### config.mk
export PLATFORM = asap7
export DESIGN_NAME = fifo_rd_stream
export DESIGN_NICKNAME = d
export VERILOG_FILES = /design/src/rtl/fifo_rd_stream.sv
export SDC_FILE = /design/constraint.sdc
export NUM_CORES = 1
export LEC_CHECK = 0
export BUFFER_PORTS_ARGS = -buffer_cell BUFx2_ASAP7_75t_R
export CAP_MARGIN = 20
export CORE_MARGIN = 0.75
export CORE_UTILIZATION = 60
export CORNER = BC
export DETAILED_ROUTE_END_ITERATION = 7
export GPL_TIMING_DRIVEN = 0
export HOLD_SLACK_MARGIN = 2.0
export PLACE_DENSITY = 0.86
export SETUP_SLACK_MARGIN = 30.0
export SYNTH_ARGS = -nofsm -noshare
export SYNTH_HDL_FRONTEND = slang
export SYNTH_SLANG_ARGS = --single-unit
### constraint.sdc
# times in ps, capacitances in fF
create_clock -name r_clk -period 300 [get_ports r_clk]
set_clock_uncertainty 15 [all_clocks]
set_input_delay 60 -clock r_clk [delete_from_list [all_inputs] [get_ports r_clk]]
set_output_delay 60 -clock r_clk [all_outputs]
set_load 5 [all_outputs]
### src/rtl/fifo_rd_stream.sv
// fifo_rd_stream: turns a FIFO read port (1-cycle read latency) into a
// valid/ready output stream. A two-entry skid buffer (head/tail) absorbs
// the read latency so a continuously ready sink gets one word per cycle.
module fifo_rd_stream #(
  parameter int RAM_WIDTH = 8,
  parameter int CNT_WIDTH = 16
) (
  input  logic                 r_clk,
  input  logic                 r_rst,
  input  logic                 rd_en,
  input  logic                 r_empty,
  output logic                 r_req,
  input  logic [RAM_WIDTH-1:0] r_data,
  output logic                 m_valid,
  input  logic                 m_ready,
  output logic [RAM_WIDTH-1:0] m_data,
  output logic [1:0]           occ,
  output logic [CNT_WIDTH-1:0] rd_count
);

  // Buffer occupancy states; the encoding equals the word count.
  typedef enum logic [1:0] {
    S0 = 2'd0,
    S1 = 2'd1,
    S2 = 2'd2
  } state_t;

  state_t               state_q, state_d;
  logic [RAM_WIDTH-1:0] head_q, head_d;
  logic [RAM_WIDTH-1:0] tail_q, tail_d;
  logic                 inflight_q;
  logic [CNT_WIDTH-1:0] cnt_q, cnt_d;

  logic                 push;
  logic                 pop;
  logic [2:0]           level;

  // A word returned by the FIFO arrives the cycle after its read was accepted.
  assign push    = inflight_q;
  assign m_valid = (state_q != S0);
  assign pop     = m_valid && m_ready;
  assign occ     = state_q;
  assign m_data  = head_q;
  assign rd_count = cnt_q;

  // Words that will still be held after this edge; a new read only issues
  // when there is room for it, which keeps S2 from ever seeing a push.
  assign level = {1'b0, occ} + {2'b00, inflight_q} - {2'b00, pop};
  assign r_req = !r_rst && rd_en && !r_empty && (level < 3'd2);

  // Next-state logic for the head/tail buffer and the delivered-word counter.
  always_comb begin
    state_d = state_q;
    head_d  = head_q;
    tail_d  = tail_q;
    cnt_d   = pop ? cnt_q + CNT_WIDTH'(1) : cnt_q;
    case (state_q)
      S0: begin
        if (push) begin
          head_d  = r_data;
          state_d = S1;
        end
      end
      S1: begin
        if (push && !pop) begin
          tail_d  = r_data;
          state_d = S2;
        end else if (push && pop) begin
          head_d  = r_data;
        end else if (pop) begin
          state_d = S0;
        end
      end
      S2: begin
        if (pop) begin
          head_d = tail_q;
          if (push) begin
            tail_d = r_data;
          end else begin
            state_d = S1;
          end
        end
      end
      default: state_d = S0;
    endcase
  end

  // State registers; reset discards buffered and in-flight words at once.
  always_ff @(posedge r_clk or posedge r_rst) begin
    if (r_rst) begin
      state_q    <= S0;
      head_q     <= '0;
      tail_q     <= '0;
      inflight_q <= 1'b0;
      cnt_q      <= '0;
    end else begin
      state_q    <= state_d;
      head_q     <= head_d;
      tail_q     <= tail_d;
      inflight_q <= r_req;
      cnt_q      <= cnt_d;
    end
  end

  // A push into a full buffer without a pop would lose a word.
  a_no_overflow: assert property (@(posedge r_clk) disable iff (r_rst)
    !(state_q == S2 && push && !pop));

endmodule
Word-level counts from Yosys, hierarchy flattened. Index checks and enable logic that the tools add are counted. Widths: inputs -> output; s select.

Output and inout port bits: 28. Bits in registers: 35. Word-level logic and storage cells: 51. Bits of input ports: 13.

Add/subtract/negate cells: 3. Equality and inequality tests: 11. $lt $le $gt $ge: 1. Muxes and demuxes: 15. Reductions and logical operators: 16.

Operators with widths (number): $mux 8 (6); $pmux 8 s3 (1); $add 16x1->16 const B (1); $pmux 8 s2 (1); $ne 2x2->1 const B (7); $mux 2 (6); $reduce_and 5->1 (2); $logic_and 1x1->1 (6); $ne 3x3->1 const B (2); $pmux 2 s3 (1); $reduce_and 4->1 (1); $reduce_bool 2->1 (2); $add 2x1->3 (1); $logic_not 1->1 (3); $lt 3x2->1 const B (1); $reduce_bool 3->1 (1); $sub 3x1->3 (1); $eq 2x1->1 const B (1); $eq 2x2->1 const B (1); $logic_not 2->1 (1).

Depth between registers and ports, before layout. Gate-level depths: netlist (run 1).

Depth in word-level cells: 6. Mapped depth: 6. Gate-level depth less buffers: 4.

Least setup slack after synthesis (run 1). No wires, ideal clock.

Path type: input port to output port. Start point: input r_rst. End point: output r_req. Data required time: 225.0 ps. Path buffers: 0. Arrival time: 192.2 ps. Setup slack: 32.8 ps. Cell stages on the path: 2. Path through: INVx1 -> AND4x1.

Cells in the longest elaborated chain, start to end: 4.

Ends and longest elaborated chain: from (decl) (RTL line 9) `input logic r_rst,`; $logic_not 1->1 (no source line); $logic_and 1x1->1 (3 in a row) (RTL line 49) `assign r_req = !r_rst && rd_en && !r_empty && (level < 3'd2);`; to (decl) (RTL line 12) `output logic r_req,`.

No other way between the ends.

Worst setup path in the final report (run 1).
Start point: register state_q[1], in the netlist occ[1]. End point: output r_req.

Cells in the longest elaborated chain, start to end: 5. Elaborated cells on any way between the ends: 6. Classes of those cells: add/sub (2); order compare (1); reduce/logical (3).

Ends and longest elaborated chain: from (decl) (RTL line 28) `state_t state_q, state_d;`; from (signal assigned) (RTL line 97) `state_q <= state_d;`; parallel branches: the longest is 2 deep, another holds $add 2x1->3; $sub 3x1->3 * (RTL line 48) `assign level = {1'b0, occ} + {2'b00, inflight_q} - {2'b00, pop};`; $lt 3x2->1 * (RTL line 49); $logic_and 1x1->1 * (RTL line 49).

Every way passes the cells marked *.

==> impl_metrics.py, run 1 <==
metrics = {
    "min_path": {
        "min_path_type": "primary input to flip-flop",
    },
    "die": {
        "die_h_um": 8.32,
        "coreArea_um2": 45.9,
        "std_cell_rows": 25,
        "die_x_um": 8.32,
        "ios": 41,
        "die_area_um2": 69.3,
        "initial_core_util_pct": 60.8,
    },
    "worst_setup_path": {
        "critPathTopFamily": "buffers and inverters",
        "cp-start-kind": "flip-flop",
        "rrSetupSlack_ps": 68,
        "setup.worst_path.start": "occ[1]",
        "r2r-start": "occ[1]",
        "reg2reg_depth": 7,
        "critPathMaxStageDelay_ps": 45,
        "cp_slowest_cell": "DFFASRHQNx1",
        "crit_fanout": 10,
        "crit_top_cell": "BUFx6f",
        "crit_required_ps": 225,
        "cp_num_buf_inv": 3,
        "crit_path_end_kind": "primary output",
        "crit_chain": "BUFx6f -> BUFx6f -> OA21x2 -> AO21x1 -> AND4x1 -> BUFx3",
        "timing.rr.end": "rd_count[15]",
        "crit_path_end": "r_req",
        "critPathKind": "flip-flop to primary output",
        "cp.depth": 6,
        "crit_arrival_ps": 184,
    },
    "detailed_routing": {
        "post-route-drc-count": 0,
        "drt-wirelength-per-cell_um": 1.46,
        "viasPerCell": 6.12,
        "drtIter0Drc": 26,
        "drtAntennaViolNets": 0,
        "dr.pass1.iters": 3,
        "vias": 1971,
        "wirelength_um": 471,
    },
    "finish": {
        "final_cell_mix": "BUFx2, INVx1, DFFASRHQNx1, TIEHIx1, AO21x1",
        "area_delta_synth_final_pct": 24.6,
        "post-route-cell-area_um2": 34.8,
        "n_antenna_cell": 0,
        "layout-drive-gt1-share_pct": 37.5,
        "final_nets": 284,
        "stdcell_count": 322,
        "fillers": 245,
        "final_common_cell": "BUFx2",
    },
    "clock_tree": {
        "postCtsHoldBufs": 0,
        "cts_max_path_buffers": 2,
        "clk_pin_slew_ps": 22,
        "cts_sinks": 35,
        "numCtsBuffers": 5,
        "htreeDepth": 2,
        "insertion_delay_ps": 37,
        "cts_tree": "built",
        "cts-root-buf": "BUFx2",
    },
    "logic_synthesis": {
        "ys_ff_latch": 35,
        "synthArstFlopShare_pct": 100,
        "synth_ff_type": "DFFASRHQNx1",
        "yosys_warnings": 1,
        "syn_inst": 189,
        "syn_area_um2": 27.9,
        "ys_types": 26,
        "synth.avg_cell_area_um2": 0.148,
        "seq_area_frac_synth_pct": 47.5,
    },
    "sta": {
        "hold_viol_final": 0,
        "finalSetupTns_ps": 0,
        "fmax_mhz": 3860,
        "worst_pin_slew_ps": 113,
        "rsz0062_at_grt": "no",
        "drv_slew": 0,
        "setup_viol": 0,
        "fin_crit_sh_pct": 86.3,
        "slew_headroom_pct": 64.8,
        "final.min_clock_period_ps": 259,
    },
    "placement": {
        "io_buffers": 39,
        "placedCellCount": 312,
        "dpl_cell_area_um2": 33.7,
        "dp_hpwl_um": 348,
        "gp_congestion": 0.519,
    },
    "power_and_ir_drop": {
        "vdd_ir_drop_max_v": 0.00438,
        "power.density_nw_per_um2": 18300,
        "power.leakage_nw": 17.3,
    },
    "job": {
        "maxCapViolations": 0,
    },
    "global_route": {
        "first_global_vias": 1925,
        "grt_overflow": 0,
        "grt_pass1_wl_um": 795,
        "track_usage_pct": 9.07,
        "grt_max_degree": 37,
    },
    "run_status": {
        "status": "finished, final reports clean",
    },
}
## flip-flops by register name, summed over array words and instances (netlist names)
register and cells:
tail_q 8, rd_count 16, inflight_q 1, m_data 8, occ 2
## cell usage after synthesis, types with 2 or more instances
master       count  area, µm²
AND3x1           2      0.175
BUFx2            6      0.437
OA211x2          9       1.05
OR4x1            6      0.612
OR3x1           16       1.40
AO211x2          8       1.87
DFFASRHQNx1     35       13.3
XNOR2x1          4      0.700
AO21x1          20       1.75
OAI21x1          4      0.467
AND2x2           6      0.525
BUFx6f           3      0.437
XNOR2x2          7       1.12
INVx1           38       1.66
NAND2x1          2      0.175
OA21x2          10       1.02
NOR2x1           4      0.350
## per-stage QoR
stage,total power [W],utilization (%),setup slack (ps),hold slack [ps]
after floorplan,0.000472,-,32.8,33.1
after global placement,0.000530,73.4,-5.46,26.6
after detailed placement,0.000533,73.4,-6.64,26.8
after CTS,0.000639,75.2,30.9,16.7
after global routing,0.000657,75.8,35.3,15.5
final,0.000638,75.8,41.2,17.6
## cells by family (layout without fill, tap and decap cells)
kind of cell              Yosys count  count (layout)  share of synthesized area, %
and+or+nand+nor                    39              39                          12.9
other                               1              35                         0.157
buffers and inverters              49              98                          9.60
AOI/OAI and AO/OA                  54              54                          23.3
xor gates and xnor gates           11              11                          6.52
DFF                                35              35                          47.5
## worst register-to-register path: cells and delay by family (launching register included)
family | cells | stage delay (ps)
and+or+nand+nor | 3 | 94
DFF | 1 | 45
xor gates and xnor gates | 1 | 10
buffers and inverters | 3 | 55
## what timing repair did
| item | in CTS | in global routing |
|---|---|---|
| setup endpoints to repair | 1 | 1 |
| hold endpoints to repair | 0 | 0 |
| pin swaps | 0 | 0 |
| setup buffers | 0 | 2 |
| gates resized for setup | 4 | 4 |
## final cells by class
| cell class | count | area [µm²] | area share, % |
|---|---|---|---|
| Sequential cell | 35 | 13.3 | 38.1 |
| Multi-Input combinational cell | 104 | 11.9 | 34.3 |
| Timing Repair Buffer | 41 | 3.03 | 8.71 |
| Inverter | 39 | 1.74 | 4.98 |
| Tie cell | 35 | 1.53 | 4.40 |
| Tap cell | 50 | 1.46 | 4.19 |
| Buffer | 10 | 1.11 | 3.18 |
| Clock buffer | 8 | 0.744 | 2.14 |
## power breakdown
group / internal, W / leakage [nW] / switching [W]
Clock: 0.0000533 / 0.533 / 0.0000557
Combinational: 0.000114 / 12.7 / 0.000149
Sequential: 0.000230 / 4.11 / 0.0000356
Total: 0.000397 / 17.3 / 0.000240
## per-layer routing
| metal | part of all wire [%] | up-vias | wire length (µm) | GRT usage, % |
|---|---|---|---|---|
| M6 | 0 | 0 | 0 | 0 |
| M5 | 3.8 | 0 | 18 | 2.95 |
| M1 | - | 748 | - | - |
| M3 | 50 | 131 | 234 | 18.1 |
| M7 | 0 | - | 0 | 0 |
| M4 | 10 | 31 | 47 | 3.48 |
| M2 | 36 | 1061 | 171 | 19.9 |
## how the worst min path moves through the flow
stage / endpoint / slack, ps / cells past startpoint / start
floorplan: tail_q[0] / 33 / 2 / tail_q[0]
global placement: rd_count[15] / 27 / 2 / rd_count[15]
detailed placement: rd_count[15] / 27 / 2 / rd_count[15]
CTS: inflight_q / 17 / 2 / rd_en
global route: inflight_q / 16 / 2 / rd_en
finish: inflight_q / 18 / 2 / rd_en
Note: power is estimated with default switching activity, not from simulation.
==> inputs of run 2 (changes only) <==
--- a/config.mk
+++ b/config.mk
@@ -7,13 +7,15 @@
 export LEC_CHECK = 0
 export BUFFER_PORTS_ARGS = -buffer_cell BUFx2_ASAP7_75t_R
 export CAP_MARGIN = 20
+export CELL_PAD_IN_SITES_DETAIL_PLACEMENT = 2
+export CELL_PAD_IN_SITES_GLOBAL_PLACEMENT = 2
 export CORE_MARGIN = 0.75
-export CORE_UTILIZATION = 60
+export CORE_UTILIZATION = 40
 export CORNER = BC
 export DETAILED_ROUTE_END_ITERATION = 7
 export GPL_TIMING_DRIVEN = 0
 export HOLD_SLACK_MARGIN = 2.0
-export PLACE_DENSITY = 0.86
+export PLACE_DENSITY_LB_ADDON = 0.1
 export SETUP_SLACK_MARGIN = 30.0
 export SYNTH_ARGS = -nofsm -noshare
 export SYNTH_HDL_FRONTEND = slang
--- a/constraint.sdc
+++ b/constraint.sdc
@@ -3,4 +3,4 @@
 set_clock_uncertainty 15 [all_clocks]
 set_input_delay 60 -clock r_clk [delete_from_list [all_inputs] [get_ports r_clk]]
 set_output_delay 60 -clock r_clk [all_outputs]
-set_load 5 [all_outputs]
+set_load 2 [all_outputs]
==> run 2 against run 1 <==
Routed wire length is 21% higher. Sequential cell count stayed put. Hold slack worse by 0.99 ps. Clock-buffer cell count is 2 lower. Core utilization is 24 points lower.
==> impl_metrics.py, run 2 (synthesis gave the netlist of run 1 again) <==
metrics = {
    "min_path": {
        "min_to": "inflight_q",
        "min_from": "rd_en",
        "min_path_type": "primary input to flip-flop",
        "min_path_cells": 2,
    },
    "global_route": {
        "grt_pass1_wl_um": 952,
        "grt_overflow": 0,
        "first_global_vias": 1979,
        "grt_max_degree": 37,
        "track_usage_pct": 7.68,
    },
    "detailed_routing": {
        "drt-wirelength-per-cell_um": 1.72,
        "post-route-drc-count": 0,
        "vias": 1934,
        "wl_m3_um": 285,
        "wl_m4_um": 34,
        "viasPerCell": 5.84,
        "dr.pass1.iters": 2,
        "drtIter0Drc": 45,
        "drtAntennaViolNets": 0,
        "wirelength_um": 569,
        "m2_length_um": 230,
    },
    "worst_setup_path": {
        "timing.rr.end": "rd_count[15]",
        "rrSetupSlack_ps": 67,
        "cp-start-kind": "flip-flop",
        "reg2reg_depth": 7,
        "crit_path_end_kind": "primary output",
        "r2r-start": "occ[1]",
        "crit_arrival_ps": 184,
        "critPathKind": "flip-flop to primary output",
        "crit_fanout": 10,
        "crit_required_ps": 225,
    },
    "sta": {
        "hold_viol_final": 0,
        "setup_viol": 0,
        "fin_crit_sh_pct": 86.4,
        "rsz0062_at_grt": "no",
        "drv_slew": 0,
        "slew_headroom_pct": 63.2,
        "worst_pin_slew_ps": 118,
        "final.min_clock_period_ps": 259,
        "fmax_mhz": 3860,
    },
    "clock_tree": {
        "htreeDepth": 2,
        "cts_sinks": 35,
        "clk_pin_slew_ps": 22,
        "cts_max_path_buffers": 2,
        "numCtsBuffers": 5,
        "cts_tree": "built",
        "insertion_delay_ps": 38,
        "cts-root-buf": "BUFx2",
        "postCtsHoldBufs": 0,
    },
    "placement": {
        "placedCellCount": 322,
        "gp_congestion": 0.521,
        "io_buffers": 39,
        "dp_hpwl_um": 422,
    },
    "power_and_ir_drop": {
        "vdd_ir_drop_max_v": 0.00362,
        "power.density_nw_per_um2": 16500,
        "total_power_w": 0.000575,
        "power.leakage_nw": 16.9,
    },
    "finish": {
        "layout-drive-gt1-share_pct": 37.3,
        "largest_reg_flops": 16,
        "final_cell_mix": "BUFx2, INVx1, DFFASRHQNx1, TIEHIx1, AO21x1",
        "area_delta_synth_final_pct": 24.6,
        "fillers": 481,
        "final_nets": 284,
        "n_antenna_cell": 0,
        "seqCellArea_um2": 13.3,
        "stdcell_count": 331,
        "utilization_pct": 51.7,
        "multiInputGateArea_um2": 11.9,
        "final_common_cell": "BUFx2",
    },
    "die": {
        "die_area_um2": 97.1,
        "std_cell_rows": 30,
        "coreArea_um2": 67.4,
        "die_h_um": 9.86,
        "ios": 41,
        "die_x_um": 9.86,
        "initial_core_util_pct": 41.5,
    },
    "run_status": {
        "status": "finished, final reports clean",
    },
    "job": {
        "maxCapViolations": 0,
    },
}
[run 2: cell type report]
type                            instances  share of cell area (%)
Sequential cell                        35                    38.1
Multi-Input combinational cell        104                    34.3
Clock buffer                            6                    1.26
Clock inverter                          1                   0.209
Tap cell                               60                    5.03
Buffer                                 10                    3.02
Timing Repair Buffer                   41                    8.67
Inverter                               39                    4.99
Tie cell                               35                    4.40
[run 2: per-stage QoR]
step / area (µm²) / hold WS, ps / setup TNS, ps / setup slack, ps
floorplan: 29.4 / 30.2 / 0 / 42.0
global placement: 34.0 / 26.8 / -7.94 / -7.94
detailed placement: 34.0 / 27.3 / -9.04 / -9.04
CTS: 34.7 / 15.8 / 0 / 30.6
global route: 34.8 / 14.2 / 0 / 32.5
finish: 34.8 / 16.6 / 0 / 40.8
[run 2: metal layers]
| layer | vias to the layer above | GRT usage, % | part of all wire [%] |
|---|---|---|---|
| M1 | 747 | - | - |
| M2 | 1086 | 16.5 | 40 |
| M3 | 76 | 15.4 | 50 |
| M4 | 25 | 3.04 | 6.0 |
| M5 | 0 | 2.57 | 3.3 |
| M6 | 0 | 0 | 0 |
| M7 | - | 0 | 0 |
[run 2: timing repair]
action	4_1_cts	5_1_grt
setup endpoints to repair	1	1
resized for setup	4	1
setup buffers	1	1
[run 2: critical path: stages (launching register included)]
cell         delay, ps
DFFASRHQNx1         46
BUFx6f              15
BUFx6f              14
OA21x2              17
AO21x1              12
AND4x1              25
BUFx2               17
[run 2: power by group]
group,internal [W],total (W),switching [W]
logic,0.000113,0.000222,0.000109
registers,0.000230,0.000267,0.0000371
clock network,0.0000286,0.0000860,0.0000574
[run 2: worst max-delay path by stage]
stage               startpoint    end  slack [ps]  cells after the start
floorplan                r_rst  r_req          42                      2
global route            occ[1]  r_req          32                      6
global placement         r_rst  r_req          -8                      4
CTS                     occ[1]  r_req          31                      6
detailed placement       r_rst  r_req          -9                      4
finish                  occ[1]  r_req          41                      6
